File: src/rtl/lpc_pkg.sv
// Shared LPC constants, FSM state encoding and the completed-cycle record layout.
package lpc_pkg;

    localparam logic [3:0] START_IO   = 4'h0;
    localparam logic [3:0] START_TPM  = 4'h5;

    localparam logic [3:0] CYC_IO_RD  = 4'h0;
    localparam logic [3:0] CYC_IO_WR  = 4'h2;

    localparam logic [3:0] SYNC_READY = 4'h0;
    localparam logic [3:0] SYNC_LWAIT = 4'h6;
    localparam logic [3:0] SYNC_ERR   = 4'hA;
    localparam logic [3:0] LAD_TAR    = 4'hF;

    typedef enum logic [3:0] {
        ST_IDLE,
        ST_START,
        ST_CYCTYPE,
        ST_ADDR,
        ST_WDATA,
        ST_TAR1,
        ST_TAR2,
        ST_SYNC,
        ST_RDATA,
        ST_FTAR1,
        ST_FTAR2
    } lpc_state_e;

    // Record bit offsets: [31:28] start, [27:12] addr, [11:4] data, [3:1] window, [0] write
    localparam int unsigned REC_START_LSB = 28;
    localparam int unsigned REC_ADDR_LSB  = 12;
    localparam int unsigned REC_DATA_LSB  = 4;
    localparam int unsigned REC_WIN_LSB   = 1;
    localparam int unsigned REC_WR_BIT    = 0;

    typedef struct packed {
        logic [3:0]  start;
        logic [15:0] addr;
        logic [7:0]  data;
        logic [2:0]  win;
        logic        wr;
    } lpc_rec_t;

    localparam int unsigned REC_W = $bits(lpc_rec_t);

    // True when a LAD nibble is an accepted START code
    function automatic logic is_start(input logic [3:0] lad, input logic tpm_en);
        return (lad == START_IO) || (tpm_en && (lad == START_TPM));
    endfunction

endpackage

File: src/rtl/lpc_rec_fifo.sv
// Synchronous first-word-fall-through FIFO for completed-cycle records.
module lpc_rec_fifo #(
    parameter int unsigned WIDTH = 32,
    parameter int unsigned DEPTH = 4
) (
    input  logic             clk_i,
    input  logic             nrst_i,
    input  logic             push_i,
    input  logic [WIDTH-1:0] data_i,
    input  logic             pop_i,
    output logic [WIDTH-1:0] data_o,
    output logic             full_o,
    output logic             empty_o
);

    localparam int unsigned AW = $clog2(DEPTH);
    localparam int unsigned CW = AW + 1;

    logic [WIDTH-1:0] mem_q [DEPTH];
    logic [AW-1:0]    wr_ptr_q;
    logic [AW-1:0]    rd_ptr_q;
    logic [CW-1:0]    cnt_q;
    logic             do_push;
    logic             do_pop;

    assign full_o  = (cnt_q == CW'(DEPTH));
    assign empty_o = (cnt_q == '0);
    assign do_pop  = pop_i && !empty_o;
    // A full FIFO still accepts a push when a pop frees a slot in the same clock
    assign do_push = push_i && (!full_o || do_pop);
    assign data_o  = mem_q[rd_ptr_q];

    // Storage, pointers and occupancy
    always_ff @(posedge clk_i or negedge nrst_i) begin
        if (!nrst_i) begin
            for (int i = 0; i < int'(DEPTH); i++) begin
                mem_q[i] <= '0;
            end
            wr_ptr_q <= '0;
            rd_ptr_q <= '0;
            cnt_q    <= '0;
        end else begin
            if (do_push) begin
                mem_q[wr_ptr_q] <= data_i;
                wr_ptr_q        <= wr_ptr_q + AW'(1);
            end
            if (do_pop) begin
                rd_ptr_q <= rd_ptr_q + AW'(1);
            end
            if (do_push && !do_pop) begin
                cnt_q <= cnt_q + CW'(1);
            end else if (do_pop && !do_push) begin
                cnt_q <= cnt_q - CW'(1);
            end
        end
    end

endmodule

File: src/rtl/lpc_periph_multi.sv
// Multi-window LPC I/O / TPM peripheral with read request port and record FIFO.
module lpc_periph_multi
    import lpc_pkg::*;
#(
    parameter int unsigned NUM_WIN       = 2,
    parameter int unsigned WIN_SIZE_LOG2 = 3,
    parameter bit          TPM_EN        = 1'b1,
    parameter int unsigned MAX_WAIT      = 16,
    parameter int unsigned FIFO_DEPTH    = 4
) (
    input  logic                   clk_i,
    input  logic                   nrst_i,
    input  logic                   lframe_i,
    input  logic [3:0]             lad_i,
    output logic [3:0]             lad_o,
    output logic                   lad_oe_o,
    input  logic [16*NUM_WIN-1:0]  win_base_i,
    input  logic [NUM_WIN-1:0]     win_en_i,
    output logic                   rd_req_o,
    output logic [15:0]            rd_addr_o,
    input  logic [7:0]             rd_data_i,
    input  logic                   rd_ack_i,
    output logic [31:0]            tdata_o,
    output logic                   tvalid_o,
    input  logic                   tready_i,
    output logic [7:0]             drop_cnt_o
);

    localparam int unsigned WAIT_W   = $clog2(MAX_WAIT + 1);
    localparam logic [15:0] WIN_MASK = 16'(16'hFFFF << WIN_SIZE_LOG2);

    lpc_state_e        state_q;
    logic [3:0]        start_q;
    logic              wr_q;
    logic [15:0]       addr_q;
    logic [7:0]        data_q;
    logic [2:0]        win_q;
    logic [1:0]        cnt_q;
    logic [WAIT_W-1:0] wait_q;
    logic [3:0]        lad_q;
    logic              rd_req_q;
    logic [15:0]       rd_addr_q;
    logic [7:0]        drop_cnt_q;

    logic              hit_c;
    logic [2:0]        hit_idx_c;
    logic              start_ok_c;
    logic              abort_c;
    logic              space_c;
    logic              push_c;
    logic              pop_c;
    logic              fifo_full;
    logic              fifo_empty;
    lpc_rec_t          rec_c;

    // Window decode; iterating downward leaves the lowest hit index in place
    always_comb begin
        hit_c     = 1'b0;
        hit_idx_c = '0;
        for (int k = int'(NUM_WIN) - 1; k >= 0; k--) begin
            if (win_en_i[k] && (((addr_q ^ win_base_i[16*k +: 16]) & WIN_MASK) == '0)) begin
                hit_c     = 1'b1;
                hit_idx_c = 3'(k);
            end
        end
    end

    assign start_ok_c = is_start(lad_i, TPM_EN);
    assign abort_c    = !lframe_i && (state_q != ST_IDLE) && (state_q != ST_START);
    assign pop_c      = tready_i && !fifo_empty;
    // A pop in this clock frees room for the record pushed at the end of SYNC
    assign space_c    = !fifo_full || pop_c;
    // Successful cycles record on FTAR1 entry; aborts and error SYNC never do
    assign push_c     = lframe_i &&
                        (((state_q == ST_SYNC) && wr_q && (lad_q == SYNC_READY)) ||
                         ((state_q == ST_RDATA) && (cnt_q == 2'd1)));

    assign rec_c = '{start: start_q, addr: addr_q, data: data_q, win: win_q, wr: wr_q};

    // Cycle FSM with registered LAD drive, read request and drop counter
    always_ff @(posedge clk_i or negedge nrst_i) begin
        if (!nrst_i) begin
            state_q    <= ST_IDLE;
            start_q    <= '0;
            wr_q       <= 1'b0;
            addr_q     <= '0;
            data_q     <= '0;
            win_q      <= '0;
            cnt_q      <= '0;
            wait_q     <= '0;
            lad_q      <= '0;
            rd_req_q   <= 1'b0;
            rd_addr_q  <= '0;
            drop_cnt_q <= '0;
        end else begin
            lad_q <= '0;
            cnt_q <= '0;
            if (abort_c) begin
                rd_req_q <= 1'b0;
                if (start_ok_c) begin
                    state_q <= ST_START;
                    start_q <= lad_i;
                end else begin
                    state_q <= ST_IDLE;
                end
            end else begin
                case (state_q)
                    ST_IDLE: begin
                        if (!lframe_i && start_ok_c) begin
                            state_q <= ST_START;
                            start_q <= lad_i;
                        end
                    end
                    ST_START: begin
                        if (lframe_i) begin
                            state_q <= ST_CYCTYPE;
                        end else if (start_ok_c) begin
                            start_q <= lad_i;
                        end
                    end
                    ST_CYCTYPE: begin
                        if (lad_i == CYC_IO_RD) begin
                            wr_q    <= 1'b0;
                            state_q <= ST_ADDR;
                        end else if (lad_i == CYC_IO_WR) begin
                            wr_q    <= 1'b1;
                            state_q <= ST_ADDR;
                        end else begin
                            state_q <= ST_IDLE;
                        end
                    end
                    ST_ADDR: begin
                        addr_q <= {addr_q[11:0], lad_i};
                        if (cnt_q == 2'd3) begin
                            state_q <= wr_q ? ST_WDATA : ST_TAR1;
                        end else begin
                            cnt_q <= cnt_q + 2'd1;
                        end
                    end
                    ST_WDATA: begin
                        if (cnt_q == 2'd0) begin
                            data_q[3:0] <= lad_i;
                            cnt_q       <= 2'd1;
                        end else begin
                            data_q[7:4] <= lad_i;
                            state_q     <= ST_TAR1;
                        end
                    end
                    ST_TAR1: begin
                        if (hit_c) begin
                            win_q   <= hit_idx_c;
                            state_q <= ST_TAR2;
                        end else begin
                            state_q <= ST_IDLE;
                        end
                    end
                    ST_TAR2: begin
                        state_q <= ST_SYNC;
                        wait_q  <= '0;
                        if (wr_q) begin
                            lad_q <= space_c ? SYNC_READY : SYNC_LWAIT;
                        end else begin
                            lad_q     <= SYNC_LWAIT;
                            rd_req_q  <= 1'b1;
                            rd_addr_q <= addr_q;
                        end
                    end
                    ST_SYNC: begin
                        if (lad_q == SYNC_READY) begin
                            if (wr_q) begin
                                state_q <= ST_FTAR1;
                                lad_q   <= LAD_TAR;
                            end else begin
                                state_q <= ST_RDATA;
                                lad_q   <= data_q[3:0];
                            end
                        end else if (lad_q == SYNC_ERR) begin
                            state_q <= ST_FTAR1;
                            lad_q   <= LAD_TAR;
                        end else if (!wr_q && rd_req_q && rd_ack_i) begin
                            data_q   <= rd_data_i;
                            rd_req_q <= 1'b0;
                            lad_q    <= SYNC_READY;
                        end else if (wr_q && space_c) begin
                            lad_q <= SYNC_READY;
                        end else if (wait_q == WAIT_W'(MAX_WAIT - 1)) begin
                            lad_q    <= SYNC_ERR;
                            rd_req_q <= 1'b0;
                            if (wr_q && (drop_cnt_q != 8'hFF)) begin
                                drop_cnt_q <= drop_cnt_q + 8'd1;
                            end
                        end else begin
                            wait_q <= wait_q + WAIT_W'(1);
                            lad_q  <= SYNC_LWAIT;
                        end
                    end
                    ST_RDATA: begin
                        if (cnt_q == 2'd0) begin
                            lad_q <= data_q[7:4];
                            cnt_q <= 2'd1;
                        end else begin
                            state_q <= ST_FTAR1;
                            lad_q   <= LAD_TAR;
                        end
                    end
                    ST_FTAR1: state_q <= ST_FTAR2;
                    ST_FTAR2: state_q <= ST_IDLE;
                    default:  state_q <= ST_IDLE;
                endcase
            end
        end
    end

    lpc_rec_fifo #(
        .WIDTH (REC_W),
        .DEPTH (FIFO_DEPTH)
    ) u_fifo (
        .clk_i   (clk_i),
        .nrst_i  (nrst_i),
        .push_i  (push_c),
        .data_i  (rec_c),
        .pop_i   (pop_c),
        .data_o  (tdata_o),
        .full_o  (fifo_full),
        .empty_o (fifo_empty)
    );

    // Bus is released the same clock LFRAME# falls
    assign lad_oe_o   = lframe_i && (state_q inside {ST_SYNC, ST_RDATA, ST_FTAR1});
    assign lad_o      = lad_q;
    assign rd_req_o   = rd_req_q;
    assign rd_addr_o  = rd_addr_q;
    assign tvalid_o   = !fifo_empty;
    assign drop_cnt_o = drop_cnt_q;

endmodule

File: config.mk
export PLATFORM = ihp-sg13g2
export DESIGN_NAME = lpc_periph_multi
export DESIGN_NICKNAME = d
export VERILOG_FILES = /design/src/rtl/lpc_pkg.sv /design/src/rtl/lpc_rec_fifo.sv /design/src/rtl/lpc_periph_multi.sv
export SDC_FILE = /design/constraint.sdc
export NUM_CORES = 1
export LEC_CHECK = 0
export BUFFER_PORTS_ARGS = -buffer_cell sg13g2_buf_2
export CAP_MARGIN = 10
export CORE_UTILIZATION = 48
export DETAILED_ROUTE_END_ITERATION = 6
export MAX_ROUTING_LAYER = Metal4
export PLACE_DENSITY = 0.8
export SLEW_MARGIN = 10
export SYNTH_ARGS = -nofsm -noshare
export SYNTH_HDL_FRONTEND = slang
export SYNTH_SLANG_ARGS = --single-unit
File: constraint.sdc
create_clock -name clk_i -period 1.9 [get_ports clk_i]
set_input_delay 0.285 -clock clk_i [delete_from_list [all_inputs] [get_ports clk_i]]
set_output_delay 0.285 -clock clk_i [all_outputs]
set_load 0.05 [all_outputs]
==> results of run 1 <==
state kept, by name, indices dropped and copies added, names as in the netlist, 4 cells and up:
register      count
addr_q           16
data_q            8
drop_cnt_o        8
lad_o             4
rd_addr_o        16
start_q           4
state_q           4
u_fifo.mem_q    120
wait_q            5
report_power, final:
group	internal, mW	switching, mW
combinational	1.01	0.647
clock	2.51	1.25
sequential	5.91	0.253
total	9.43	2.15
tightest hold or removal path, delay by kind of cell:
family | cells | cell delay (ns)
AOI/OAI and AO/OA | 1 | 0.06
buffers and inverters | 1 | 0.11
and+or+nand+nor | 1 | 0.04
final timing paths:
path | from | endpoint | slack [ns] | cells past startpoint
worst min-delay path | lad_i[2] | start_q[2] | 0.17 | 3
worst max-delay path | state_q[2] | u_fifo.mem_q[16] | 0.13 | 7
min in group asynchronous | nrst_i | u_fifo.mem_q[45] | 0.27 | 2
worst min register to register | drop_cnt_o[4] | drop_cnt_o[4] | 0.28 | 1
worst max register to register | state_q[2] | u_fifo.mem_q[16] | 0.13 | 7
max in group asynchronous | nrst_i | u_fifo.mem_q[119] | 1.11 | 4
cell usage in the layout (no fill, tap or decap), drive strengths merged:
cell / count
dfrbpq: 197
and4: 3
and2: 11
nand3: 17
tielo: 2
nor3: 13
or2: 8
or4: 3
a21o: 8
buf: 254
mux4: 30
nand3b: 4
a21oi: 29
and3: 4
a221oi: 3
nor2b: 6
or3: 2
o21ai: 31
nand4: 9
inv: 18
a22oi: 2
nor4: 9
nor2: 25
xor2: 5
nand2: 30
mux2: 170
nand2b: 12
xnor2: 35
routing by layer:
| layer | global-route usage | up-vias | routed length (um) | share of wire |
|---|---|---|---|---|
| Metal1 | - | 3229 | - | - |
| Metal2 | 0.2045 | 2873 | 17140 | 0.55 |
| Metal3 | 0.1265 | 98 | 13580 | 0.43 |
| Metal4 | 0.0005062 | 0 | 545 | 0.017 |
| Metal5 | - | - | 0 | 0 |
what timing repair did:
| item | 4_1_cts | 5_1_grt |
|---|---|---|
| hold buffers | 0 | 0 |
| endpoints found under the setup margin | 0 | 2 |
| resized for setup | 0 | 1 |
final cells by class:
class / count / area, um2
Multi-Input combinational cell: 469 / 6956
Clock buffer: 49 / 1504
Timing Repair Buffer: 205 / 1780
Inverter: 13 / 70.76
Sequential cell: 197 / 9651
Tie cell: 2 / 14.52
Clock inverter: 5 / 27.22
Fill cell: 1801 / 16280
metrics by stage:
stage	hold WS (ns)	cells	util	setup WS, ns
after floorplan	0.2534	766	-	0.2830
after global placement	0.2676	886	0.5089	0.2288
after detailed placement	0.2733	886	0.5089	0.1687
after CTS	0.1527	940	0.5511	0.04406
after global routing	0.1416	940	0.5513	0.01175
final	0.1653	940	0.5513	0.1302
cells by family after synthesis:
group                  count (synthesis)  synth area share
AO/OA/AOI/OAI                         73           0.04022
XOR/XNOR                              40           0.03259
buffers and inverters                 98           0.06742
flip-flops                           197            0.5417
multiplexers                         200            0.2373
other                                  1         0.0004074
AND/OR/NAND/NOR                      156           0.08035
==> flow_summary_export.csv, run 1 <==
group,metric,value,unit
placement,dp_hpwl,23.76,mm
timing,setup_viol,0,
timing,fin_skew,0.007905,ns
clock_tree,clkTransAtPathRegs,0.03,ns
timing,slew_headroom,0.8408,
placement,io_buffers,105,
global_routing,antenna_found_initial,0,
setup_path,critical_path.cell_chain,"nor2b_1, nand4_1, a21oi_2, and2_1, nand3_1, buf_4, mux2_1",
synth,yosys-top-cells-area,"dfrbpq_1, mux2_1, mux4_1, buf_16, xnor2_1",
clock_tree,clock_sinks,197,
synth,synthTopCellsByCount,"dfrbpq_1, mux2_1, buf_1",
synth,yosysSeqAreaShare,0.5417,
clock_tree,insertion_delay,0.37,ns
clock_tree,cts_buffer_depth,3,
outcome,status,"finished, violations left",
clock_tree,cts_buffers,49,
die,nWellTaps,0,
global_routing,first_global_vias,6712,
synth,syn_area_per_cell,23.29,um2
synth,synth_cell_types,35,
placement,place_congestion,0.6246,
setup_path,crit_family,"simple AND/OR/NAND/NOR gates",
final_layout,final_nets,988,
timing,timing.final.crit_share,0.9315,
timing,finalHoldViolations,0,
drt,wire_per_inst,33.26,um
timing,rsz0062_at_grt,"no",
timing,drv_slew,0,
synth,synth_most_common_cell,"dfrbpq_1",
timing,tns,0,ns
die,die_area,51830,um2
drt,finalWirelength,31.27,mm
setup_path,crit_type,"reg2reg",
setup_path,crit_buf_inv,1,
global_routing,grt_pass1_wl,48.57,mm
timing,tightest_slew,0.3991,ns
clock_tree,cts_root_buf,"buf_8",
drt,drtIter0Drc,270,
setup_path,worstPathArrival,2.02,ns
synth,synth_top_area_cell,"dfrbpq_1",
setup_path,start_kind,"flop",
die,initial_utilization,0.4910,
synth,netlist.area_leader.share,0.5417,
job,maxCapViolCount,0,
placement,dpl_cell_area,18470,um2
power_and_ir_drop,finalPower,11.58,mW
min_path,hp-class,"in2reg",
synth,yosys_warnings,1,
timing,fmax,0.5650,GHz
setup_path,worstPathRequired,2.15,ns
drt,dr.pass1.iters,4,
drt,via_per_inst,6.596,
synth,synth_top_flop_cell,"dfrbpq_1",
synth,syn_area,17820,um2
setup_path,cp-end-kind,"flop",
global_routing,grt_max_degree,17,
setup_path,max_stage_delay,0.33,ns
global_routing,gr-usage-all-layers,0.1118,
power_and_ir_drop,p_per_area,578.6,nW/um2
setup_path,slowest_stage,"nand3_1",
power_and_ir_drop,leakagePower,1169,nW
final_layout,diodes,0,
drt,num_vias,6200,
power_and_ir_drop,ir_drop,9044,uV
synth,synth_cells,765,
die,die_y,227.7,um
clock_tree,cts_htree_levels,5,
drt,drc,0,
setup_path,crit_fanout,8,
die,die_w,227.7,um
clock_tree,postCtsSetupBuffers,0,
clock_tree,cts_tree,"done",
final_layout,finalInstanceArea,20000,um2
timing,drv_fanout,1,
synth,ys_ff_latch,197,
die,rows,50,
final_layout,layout-drive-gt1-share,0.1947,
outcome,failed_checks,"max-fanout violations",
die,pin_count,114,
die,core_area,36290,um2
final_layout,area_growth,12.28,%
timing,fin_crit,1.770,ns
global_routing,grt_overflow,0,
drt,ant_nets,0,
No activity file was read; power rests on OpenSTA's default activity.
==> run 2, diff against run 1 <==
==> constraint.sdc (replaced) <==
create_clock -name clk_i -period 2.28 [get_ports clk_i]
set_input_delay 0.342 -clock clk_i [delete_from_list [all_inputs] [get_ports clk_i]]
set_output_delay 0.342 -clock clk_i [all_outputs]
set_load 0.05 [all_outputs]
==> run 2 against run 1 <==
  * The run still ends with max-fanout violations unresolved
  * Non-clock buffer count is 13 lower
  * Sequential power shrank 17%
  * Worst setup slack better by 0.24 ns
  * Sequential share of layout area up 0.37 points
  * Utilization fell by 0.42 points
  * Clock-buffer cell count stayed put
  * Worst hold slack better by 0.056 ns
  * Routed wire length up 0.88%
  * Clock power fell by 17%
==> flow_summary_export.csv, run 2 (same netlist as run 1, synthesis figures left out) <==
group,metric,value,unit
timing,timing.final.crit_share,0.8371,
drt,ant_nets,0,
timing,slew_headroom,0.8120,
setup_path,critical_path.cell_chain,"nand2b_1, or4_1, a21oi_2, and2_1, nand3_1, buf_2, mux2_1",
outcome,status,"finished, violations left",
timing,setup_viol,0,
setup_path,crit_family,"simple AND/OR/NAND/NOR gates",
power_and_ir_drop,leakagePower,1169,nW
final_layout,most-common-layout-cells,"dfrbpq_1, mux2_1, buf_2, buf_1, xnor2_1",
final_layout,final_nets,975,
die,nWellTaps,0,
min_path,holdPathEnd,"addr_q[1]",
final_layout,largest_register_ffs,120,
clock_tree,insertion_delay,0.38,ns
setup_path,worstPathArrival,2.16,ns
die,rows,50,
final_layout,final.fill_count,1840,
clock_tree,cts_buffer_depth,3,
placement,pre_cts_ws,0.3832,ns
final_layout,layout-drive-gt1-share,0.1855,
timing,rsz0062_at_grt,"no",
setup_path,worstReg2RegStart,"state_q[2]",
timing,fmax,0.5240,GHz
power_and_ir_drop,ir_drop,9208,uV
die,initial_utilization,0.4910,
clock_tree,postCtsSetupBuffers,0,
outcome,failed_checks,"max-fanout violations",
clock_tree,cts_htree_levels,5,
timing,tns,0,ns
timing,fin_crit,1.908,ns
setup_path,crit_fanout,8,
final_layout,regMostFlops,"u_fifo.mem_q",
clock_tree,clock_sinks,197,
drt,drtIter0Drc,320,
die,die_area,51830,um2
clock_tree,cts_root_buf,"buf_8",
setup_path,cp-end-kind,"flop",
global_routing,grt_overflow,0,
clock_tree,cts_tree,"done",
timing,post-route-worst-setup-slack,0.3715,ns
setup_path,worstPathRequired,2.53,ns
final_layout,diodes,0,
clock_tree,holdBufCountCts,0,
final_layout,final_common_cell,"dfrbpq_1",
timing,drv_slew,0,
drt,num_vias,6223,
global_routing,grt_pass1_wl,49.28,mm
drt,dr.pass1.iters,4,
min_path,worstHoldStart,"lad_i[1]",
power_and_ir_drop,seqPwrFrac,0.532,
timing,finalHoldViolations,0,
drt,drc,0,
final_layout,finalNonFillerCells,927,
clock_tree,cts_buffers,49,
job,maxCapViolCount,0,
power_and_ir_drop,switchingPower,1.789,mW
power_and_ir_drop,p_comb_frac,0.144,
setup_path,crit_buf_inv,1,
global_routing,first_global_vias,6874,
setup_path,crit_type,"reg2reg",
setup_path,r2r-end,"u_fifo.mem_q[88]",
final_layout,fin_util,0.5471,
timing,fin_skew,0.009760,ns
setup_path,ff2ff_path_depth,7,
clock_tree,cts_resized,0,
power_and_ir_drop,p_int,7.844,mW
global_routing,antenna_found_initial,0,
placement,dp_hpwl,23.85,mm
die,pin_count,114,
die,core_area,36290,um2
timing,tightest_slew,0.4715,ns
setup_path,r2r_slack,0.37,ns
placement,place_congestion,0.6211,
min_path,holdPathStages,2,
global_routing,gr-usage-all-layers,0.1135,
setup_path,start_kind,"flop",
die,die_w,227.7,um
drt,finalWirelength,31.55,mm
setup_path,max_stage_delay,0.42,ns
power_and_ir_drop,swShare,0.1857,
min_path,hp-class,"in2reg",
placement,place_inst,873,
drt,via_per_inst,6.713,
power_and_ir_drop,p_per_area,485.3,nW/um2
global_routing,grt_max_degree,17,
clock_tree,clkTransAtPathRegs,0.03,ns
timing,drv_fanout,1,
placement,io_buffers,105,
drt,wire_per_inst,34.03,um
final_layout,area_growth,11.43,%
die,die_y,227.7,um
setup_path,slowest_stage,"nand3_1",
power_and_ir_drop,pwr-share-clk,0.324,
run 2: cell count changes in the layout (fill, tap and decap cells not counted):
cell and delta:
buf_1 -2, buf_2 -4, buf_4 -7
run 2: worst max path at each step:
stage	startpoint	to	cells past startpoint
after global placement	state_q[1]	u_fifo.mem_q[55]	7
final	state_q[2]	u_fifo.mem_q[88]	7
after detailed placement	state_q[1]	u_fifo.mem_q[85]	7
after global routing	state_q[3]	u_fifo.mem_q[81]	7
after floorplan	lad_o[2]	u_fifo.mem_q[32]	9
after CTS	state_q[1]	u_fifo.mem_q[81]	7
run 2: through the flow:
step / hold WS, ns / power (mW) / area (um2)
floorplan: 0.2534 / 6.252 / 17820
global placement: 0.2679 / 6.534 / 18320
detailed placement: 0.2818 / 6.551 / 18320
CTS: 0.1850 / 9.652 / 19850
global route: 0.1930 / 9.906 / 19850
finish: 0.2216 / 9.634 / 19850
run 2: worst register-to-register path: stages, from the launching register on:
cell and delay (ns):
dfrbpq_1 0.24, nand2b_1 0.22, or4_1 0.22, a21oi_2 0.08, and2_1 0.18, nand3_1 0.42
buf_2 0.27, mux2_1 0.17
run 2: area by class of cell:
type / instances / area [um2] / area share
Inverter: 13 / 70.76 / 0.003565
Tie cell: 2 / 14.52 / 0.0007312
Timing Repair Buffer: 192 / 1628 / 0.08199
Multi-Input combinational cell: 469 / 6956 / 0.3504
Sequential cell: 197 / 9651 / 0.4862
Clock inverter: 5 / 27.22 / 0.001371
Clock buffer: 49 / 1504 / 0.07577
run 2: metal layers:
metal / GRT usage / up-vias / routed length, um
Metal1: - / 3200 / -
Metal2: 0.2033 / 2908 / 16800
Metal3: 0.1316 / 115 / 13910
Metal4: 0.0007593 / 0 / 834
Metal5: - / - / 0
run 2: power by group through the flow:
stage	Clock [mW]	Sequential (mW)	Combinational (mW)
after floorplan	0	5.01	1.24
after global placement	0	5.16	1.37
after detailed placement	0	5.17	1.38
after CTS	3.14	5.13	1.39
after global routing	3.28	5.15	1.47
final	3.12	5.12	1.39
